`src/rtl/fetch_prefetch_queue_if.sv`:
```
// Signal bundle between the prefetch queue, the instruction memory and the IF stage.
// The master modport is the prefetch queue; the slave modport is its environment.
interface fetch_prefetch_queue_if #(
  parameter int ADDR_W = 12,
  parameter int FILL_W = 3
);
  logic              redirect;
  logic [15:0]       redirect_pc;
  logic              imem_req;
  logic [ADDR_W-1:0] imem_addr;
  logic [15:0]       imem_data;
  logic              if_valid;
  logic [15:0]       if_pc;
  logic [15:0]       if_instr;
  logic              if_ready;
  logic [FILL_W-1:0] fill_level;

  // Head handshake: an entry transfers on every posedge where if_valid && if_ready;
  // if_valid never depends on if_ready, and if_pc/if_instr hold until the transfer.
  modport master (
    input  redirect, redirect_pc, imem_data, if_ready,
    output imem_req, imem_addr, if_valid, if_pc, if_instr, fill_level
  );

  modport slave (
    output redirect, redirect_pc, imem_data, if_ready,
    input  imem_req, imem_addr, if_valid, if_pc, if_instr, fill_level
  );
endinterface

```
`src/rtl/fetch_prefetch_queue.sv`:
```
// Instruction prefetch queue feeding the IF stage; owns the instruction memory port.
// Optional PREFETCH_JUMP_PREDECODE_EN: stop fetching after a pushed 4'hF (jump) opcode.
module fetch_prefetch_queue #(
  parameter int          DEPTH    = 4,
  parameter logic [15:0] RESET_PC = 16'h0000,
  parameter int          ADDR_W   = 12
) (
  input logic                    clk,
  input logic                    rst,
  fetch_prefetch_queue_if.master bus
);
  localparam int FILL_W = $clog2(DEPTH + 1);
  localparam int PTR_W  = $clog2(DEPTH);

  logic [15:0]       fpc;
  logic              inflight;
  logic [15:0]       inflight_pc;
  logic [15:0]       q_pc    [DEPTH];
  logic [15:0]       q_instr [DEPTH];
  logic [PTR_W-1:0]  rd_ptr;
  logic [PTR_W-1:0]  wr_ptr;
  logic [FILL_W-1:0] count;
  logic [FILL_W:0]   used;
  logic              halt;
  logic              issue;
  logic              push;
  logic              pop;
  logic              head_valid;

  // Credits include the outstanding fetch, so a response always has a free slot.
  assign used       = {1'b0, count} + {{FILL_W{1'b0}}, inflight};
  assign issue      = !rst && !bus.redirect && !halt && (used < (FILL_W + 1)'(DEPTH));
  assign push       = inflight && !bus.redirect;
  assign head_valid = (count != '0);
  assign pop        = head_valid && bus.if_ready;

  assign bus.imem_req   = issue;
  assign bus.imem_addr  = fpc[ADDR_W-1:0];
  assign bus.if_valid   = head_valid;
  assign bus.if_pc      = head_valid ? q_pc[rd_ptr]    : 16'h0000;
  assign bus.if_instr   = head_valid ? q_instr[rd_ptr] : 16'h0000;
  assign bus.fill_level = count;

  always_ff @(posedge clk or posedge rst) begin
    if (rst) begin
      fpc         <= RESET_PC;
      inflight    <= 1'b0;
      inflight_pc <= 16'h0000;
      rd_ptr      <= '0;
      wr_ptr      <= '0;
      count       <= '0;
    end else if (bus.redirect) begin
      fpc      <= bus.redirect_pc & 16'hFFFE;
      inflight <= 1'b0;
      rd_ptr   <= '0;
      wr_ptr   <= '0;
      count    <= '0;
    end else begin
      inflight <= issue;
      if (issue) begin
        inflight_pc <= fpc;
        fpc         <= fpc + 16'd2;
      end
      if (push) wr_ptr <= wr_ptr + 1'b1;
      if (pop)  rd_ptr <= rd_ptr + 1'b1;
      case ({push, pop})
        2'b10:   count <= count + 1'b1;
        2'b01:   count <= count - 1'b1;
        default: count <= count;
      endcase
    end
  end

  // Entry storage needs no reset: the head is masked while count is zero.
  always_ff @(posedge clk) begin
    if (push) begin
      q_pc[wr_ptr]    <= inflight_pc;
      q_instr[wr_ptr] <= bus.imem_data;
    end
  end

`ifdef PREFETCH_JUMP_PREDECODE_EN
  always_ff @(posedge clk or posedge rst) begin
    if (rst) begin
      halt <= 1'b0;
    end else if (bus.redirect) begin
      halt <= 1'b0;
    end else if (push && (bus.imem_data[15:12] == 4'hF)) begin
      halt <= 1'b1;
    end
  end
`else
  assign halt = 1'b0;
`endif
endmodule

```
`src/flat_wrapper.sv`:
```
// flat-port wrapper written by rule: the top's interface ports become plain ports
module fetch_prefetch_queue_flat 
#(
  parameter int          DEPTH    = 4,
  parameter logic [15:0] RESET_PC = 16'h0000,
  parameter int          ADDR_W   = 12
)
  (clk, rst, bus_redirect, bus_redirect_pc, bus_imem_data, bus_if_ready, bus_imem_req, bus_imem_addr, bus_if_valid, bus_if_pc, bus_if_instr, bus_fill_level);
  fetch_prefetch_queue_if #(.ADDR_W(ADDR_W), .FILL_W((3))) bus_i ();
  input logic clk;
  input logic rst;
  input wire logic [$bits(bus_i.redirect)-1:0] bus_redirect;
  input wire logic [$bits(bus_i.redirect_pc)-1:0] bus_redirect_pc;
  input wire logic [$bits(bus_i.imem_data)-1:0] bus_imem_data;
  input wire logic [$bits(bus_i.if_ready)-1:0] bus_if_ready;
  output wire logic [$bits(bus_i.imem_req)-1:0] bus_imem_req;
  output wire logic [$bits(bus_i.imem_addr)-1:0] bus_imem_addr;
  output wire logic [$bits(bus_i.if_valid)-1:0] bus_if_valid;
  output wire logic [$bits(bus_i.if_pc)-1:0] bus_if_pc;
  output wire logic [$bits(bus_i.if_instr)-1:0] bus_if_instr;
  output wire logic [$bits(bus_i.fill_level)-1:0] bus_fill_level;
  assign bus_i.redirect = bus_redirect;
  assign bus_i.redirect_pc = bus_redirect_pc;
  assign bus_i.imem_data = bus_imem_data;
  assign bus_i.if_ready = bus_if_ready;
  assign bus_imem_req = bus_i.imem_req;
  assign bus_imem_addr = bus_i.imem_addr;
  assign bus_if_valid = bus_i.if_valid;
  assign bus_if_pc = bus_i.if_pc;
  assign bus_if_instr = bus_i.if_instr;
  assign bus_fill_level = bus_i.fill_level;
  fetch_prefetch_queue #(.DEPTH(DEPTH), .RESET_PC(RESET_PC), .ADDR_W(ADDR_W)) u_core (.clk(clk), .rst(rst), .bus(bus_i));
endmodule
```
`config.mk`:
```
export PLATFORM = ihp-sg13g2
export DESIGN_NAME = fetch_prefetch_queue_flat
export DESIGN_NICKNAME = d
export VERILOG_FILES = /design/src/rtl/fetch_prefetch_queue_if.sv /design/src/rtl/fetch_prefetch_queue.sv /design/src/flat_wrapper.sv
export SDC_FILE = /design/constraint.sdc
export NUM_CORES = 1
export LEC_CHECK = 0
export BUFFER_PORTS_ARGS = -buffer_cell sg13g2_buf_1
export CAP_MARGIN = 20
export CORE_MARGIN = 20
export CORE_UTILIZATION = 40
export DETAILED_ROUTE_END_ITERATION = 7
export PLACE_DENSITY = 0.61
export RECOVER_POWER = 50
export SKIP_CTS_REPAIR_TIMING = 1
export SLEW_MARGIN = 25
export SYNTH_ARGS = -nofsm -noshare
export SYNTH_HDL_FRONTEND = slang
export SYNTH_SLANG_ARGS = --single-unit
```
`constraint.sdc`:
```
create_clock -name clk -period 2.1 [get_ports clk]
set_input_delay 0.42 -clock clk [delete_from_list [all_inputs] [get_ports clk]]
set_output_delay 0.42 -clock clk [all_outputs]
set_load 0.005 [all_outputs]
```
# Yosys cells after proc, flatten, opt, wreduce, memory -nomap -nowiden

Memories as Yosys holds them, arrays and structs flattened.
Cells that the tools add are included.

Flip-flop bits (word level): 40
Latch bits: 0
Bits in writable memories: 128
Bits in read-only memories: 0
Input bits: 36
Output and inout port bits: 49
Word-level logic and storage cells: 43
Memories kept: 2

Memory list:

| name           | words | width | rd ports | clocked after memory_dff | wr ports | RTL line                   | source |
|---|---|---|---|---|---|---|---|
| u_core.q_instr | 4     | 16    | 1        | 0                        | 1        | fetch_prefetch_queue.sv:19 | `logic [15:0] q_instr [DEPTH];` |
| u_core.q_pc    | 4     | 16    | 1        | 0                        | 1        | fetch_prefetch_queue.sv:18 | `logic [15:0] q_pc [DEPTH];` |

$add $sub $neg: 6
Multiply operators: 0
Divide/modulo/power cells: 0
Magnitude comparators: 1
Equality and inequality tests: 2
Shift-type cells: 0
Mux-type cells: 13
Bitwise operators: 1
Reductions and logical operators: 12

Operators with widths:

| cell                  | number |
|---|---|
| $mux 16               | 4 |
| $add 16x2->16 const B | 1 |
| $mux 2                | 4 |
| $pmux 3 s2            | 1 |
| $reduce_bool 2->1     | 3 |
| $reduce_bool 3->1     | 2 |
| $add 2x1->2 const B   | 2 |
| $add 3x1->4           | 1 |
| $logic_and 1x1->1     | 4 |
| $lt 4x3->1 const B    | 1 |
| $add 3x1->3 const B   | 1 |
| $mux 1                | 3 |
| $mux 3                | 1 |
| $sub 3x1->3 const B   | 1 |
| $eq 2x1->1 const B    | 1 |
| $eq 2x2->1 const B    | 1 |
| $logic_not 1->1       | 2 |
| $reduce_and 2->1      | 1 |
| $not 1->1             | 1 |

# Logic depth before layout (Yosys ltp)

Word-level depth: 5
Depth in mapped cells: 7
Mapped depth without buffers: 4

# Worst setup path before layout

Ideal clock, no wire load.

Path kind: input port to output port
Start: input bus_redirect
End: output bus_imem_req
Arrival time: 911 ps
Required time: 1680 ps
Setup slack: 769 ps
Stages on the path: 6
Buffers on the path: 3
Cells stage by stage: buf_4 > nor3_1 > nand2_1 > buf_4 > buf_8 > inv_1

Word-level cells in the longest chain between the ends: 3

RTL lines:

| item                            | RTL line                   | source |
|---|---|---|
| start, declared                 | flat_wrapper.sv:12         | `input wire logic [$bits(bus_i.redirect)-1:0] bus_redirect;` |
| $logic_not 1->1                 | fetch_prefetch_queue.sv:32 | `assign issue = !rst && !bus.redirect && !halt && (used < (FILL_W + 1)'(DEPTH));` |
| $logic_and 1x1->1 (2 in series) | fetch_prefetch_queue.sv:32 |  |
| end, declared                   | flat_wrapper.sv:16         | `output wire logic [$bits(bus_i.imem_req)-1:0] bus_imem_req;` |

Every way passes these cells.

# Worst setup path in the final report

Start: register u_core.rd_ptr[0]
End: output bus_if_pc[9]

Word-level cells in the longest chain between the ends: 2

RTL lines:

| item                   | RTL line                   | source |
|---|---|---|
| start, declared        | fetch_prefetch_queue.sv:20 | `logic [PTR_W-1:0] rd_ptr;` |
| start signal, assigned | fetch_prefetch_queue.sv:65 | `if (pop) rd_ptr <= rd_ptr + 1'b1;` |
| $mem_v2 4x16           | --                         |  |
| $mux 16                | fetch_prefetch_queue.sv:40 | `assign bus.if_pc = head_valid ? q_pc[rd_ptr] : 16'h0000;` |
| end, declared          | flat_wrapper.sv:19         | `output wire logic [$bits(bus_i.if_pc)-1:0] bus_if_pc;` |

Every way passes these cells.

==> results_dict.tcl <==
set metrics [dict create \
    die_h_um 226 \
    outcome "finished with violations" \
    yosysTopAreaCellShare 0.571 \
    crit_path_start_kind "flip-flop" \
    die-area_sq_um 51300 \
    tritoncts "done" \
    ys.flop_type "dfrbpq_1" \
    pre_cts_slack_ns 0.446 \
    post-place-cells 744 \
    fillers 1838 \
    fmax_mhz 515 \
    startpoint "u_core.rd_ptr[0]" \
    num_io_pins 85 \
    h-tree-depth 5 \
    grt_max_degree 17 \
    ir_drop_v 0.00539 \
    tap_cells 0 \
    setup_ws_ns 0.158 \
    cts_buffers 49 \
    seq_power_share 0.552 \
    yosysSeqAreaShare 0.571 \
    synth.distinct_cells 33 \
    grt_util_metal2 0.147 \
    die_w_um 226 \
    start_util 0.411 \
    final_antenna_net_count 0 \
    via_count 4550 \
    fin_cells 795 \
    syn2layout_area_growth_pct 19.0 \
    hold_viol 0 \
    endpoint_kind "output port" \
    metal4_usage 0.000600 \
    clock_tree.root_cell "buf_8" \
    cell_internal_pwr_w 0.00777 \
    holdCritStartpoint "bus_redirect_pc[3]" \
    grt_pass1_vias 5156 \
    fin_crit_ns 1.94 \
    p_sw_frac 0.167 \
    reg2reg_setup_slack_ns 0.44 \
    ys_ff_latch 162 \
    synth_area_leaders "dfrbpq_1 57%, mux2_1 18%, mux4_1 8.5%" \
    cts.sinks 162 \
    fin_setup_tns_ns 0 \
    first_pass_iters 4 \
    drt_iter0_drc 172 \
    layout-drive-gt1-share 0.0717 \
    p_leak_nw 1190 \
    netlist_top_cells_count "162 x dfrbpq_1, 139 x mux2_1, 33 x and2_1" \
    totalPowerFinal_w 0.00933 \
    synth.most_common_cell "dfrbpq_1" \
    drc 0 \
    post-route-period-util 0.925 \
    slew_violations 0 \
    violations "max-fanout violations" \
    std_cell_rows 48 \
    grtUsageTotal 0.0612 \
    finalWirelength_mm 23.0 \
    yosysTopAreaCell "dfrbpq_1" \
    nNetsFinal 831 \
    clkTransAtPathRegs_ns 0.03 \
    min_path_type "in2reg" \
    metal3_usage 0.102 \
    required_ns 1.68 \
    netlist_instances 541 \
    switchingPower_w 0.00156 \
    grt_pass1_wl_mm 35.7 \
    regToRegStartpoint "u_core.inflight" \
    maxCapViolations 0 \
    rsz0062_at_grt "no" \
    wl_per_cell_um 28.9 \
    cp.arrival_ns 1.52 \
    diodes 0 \
    power_frac_clock 0.349 \
    antenna_found_initial 0 \
    ys_warn_count 1 \
    dp_hpwl_mm 17.5 \
    post_drt_via_cell_ratio 5.72 \
    setup-violations-final 0 \
    coreArea_sq_um 33800 \
    drv_fanout 1 \
    clk_path_buf_depth 3 \
    top_usage_layer "Metal2" \
    cp_max_fo 7 \
    power.density_nw_per_um2 564 \
    place_congestion 0.533 \
    slew_headroom 0.766 \
    grt.overflow.total 0 \
    skew_ns 0.00519 \
    avgSynthCellArea_sq_um 25.7 \
    clkLatencyLatePin_ns 0.37 \
    io_buffer_count 81 \
    netlist_area_sq_um 13900 \
    pwr-share-comb 0.099 \
    crit_type "reg2out" \
    worst_slew_pin_slew_ns 0.588 \
]
-- final timing paths --
path | endpoint | cells after the start
worst min register to register | u_core.q_pc[0][10] | 1
worst max-delay path | bus_if_pc[9] | 4
worst min-delay path | u_core.fpc[3] | 3
min in group asynchronous | u_core.bus.fill_level[2] | 2
worst max register to register | u_core.q_instr[2][0] | 5
max in group asynchronous | u_core.bus.fill_level[0] | 4
-- registers in the layout (all words and copies together) (netlist names) --
signal and count:
u_core.q_instr 64, u_core.q_pc 60, u_core.fpc 15, u_core.inflight_pc 15
u_core.bus.fill_level 3, u_core.rd_ptr 2, u_core.wr_ptr 2, u_core.inflight 1
-- routing by layer --
layer	wire, um	vias to the layer above
Metal5	0	-
Metal4	239	0
Metal3	10600	56
Metal2	12200	2030
Metal1	-	2464
-- layout make-up --
type	count	area, sq um	area share
sequential	162	7940	0.480
multi-input combinational	318	5150	0.311
clock buffer	49	1500	0.0910
timing repair buffer	134	998	0.0604
tie	126	914	0.0553
inverter	4	21.8	0.00132
clock inverter	2	10.9	0.000658
-- power by group through the flow --
stage	combinational (W)	sequential (W)	clock (W)
after global placement	0.000922	0.00516	0
final	0.000927	0.00515	0.00325
after floorplan	0.000759	0.00508	0
after detailed placement	0.000939	0.00519	0
after CTS	0.000946	0.00516	0.00331
after global routing	0.00102	0.00520	0.00344
-- critical path, cell delays in order (launching register included) --
cell	delay, ns
dfrbpq_1	0.31
buf_1	0.34
mux4_1	0.31
and2_1	0.10
buf_1	0.08
-- cell usage in the layout, fill, tap and decap left out --
master,n
buf_16,16
dfrbpq_1,162
a21oi_1,2
buf_1,128
nor4_1,1
nand3_1,16
inv_1,6
xor2_1,10
and2_1,33
nor2_2,1
nand2b_2,1
o21ai_1,16
or4_1,1
nand2_1,23
tiehi,124
and3_1,4
xnor2_1,4
buf_2,5
nor2_1,8
mux2_1,139
buf_8,34
tielo,2
nand4_1,7
and4_1,2
nand3b_1,1
nor2b_1,8
nor3_1,3
mux4_1,31
or3_1,7
-- cell families after synthesis --
group                     Yosys count  synth area share
other                               2           0.00104
and+or+nand+nor                   116            0.0787
buffers and inverters              59            0.0564
xor gates and xnor gates           14            0.0146
muxes                             170             0.266
AOI/OAI and AO/OA                  18            0.0117
DFF                               162             0.571
-- through the flow --
| stage | util | cell area, sq um | hold WS [ns] |
|---|---|---|---|
| final | 0.489 | 16500 | 0.214 |
| after global routing | 0.489 | 16500 | 0.199 |
| after CTS | 0.490 | 16600 | 0.192 |
| after detailed placement | 0.445 | 15000 | 0.309 |
| after global placement | 0.445 | 15000 | 0.308 |
| after floorplan | - | 14800 | 0.299 |
No activity file was read; power rests on OpenSTA's default activity.
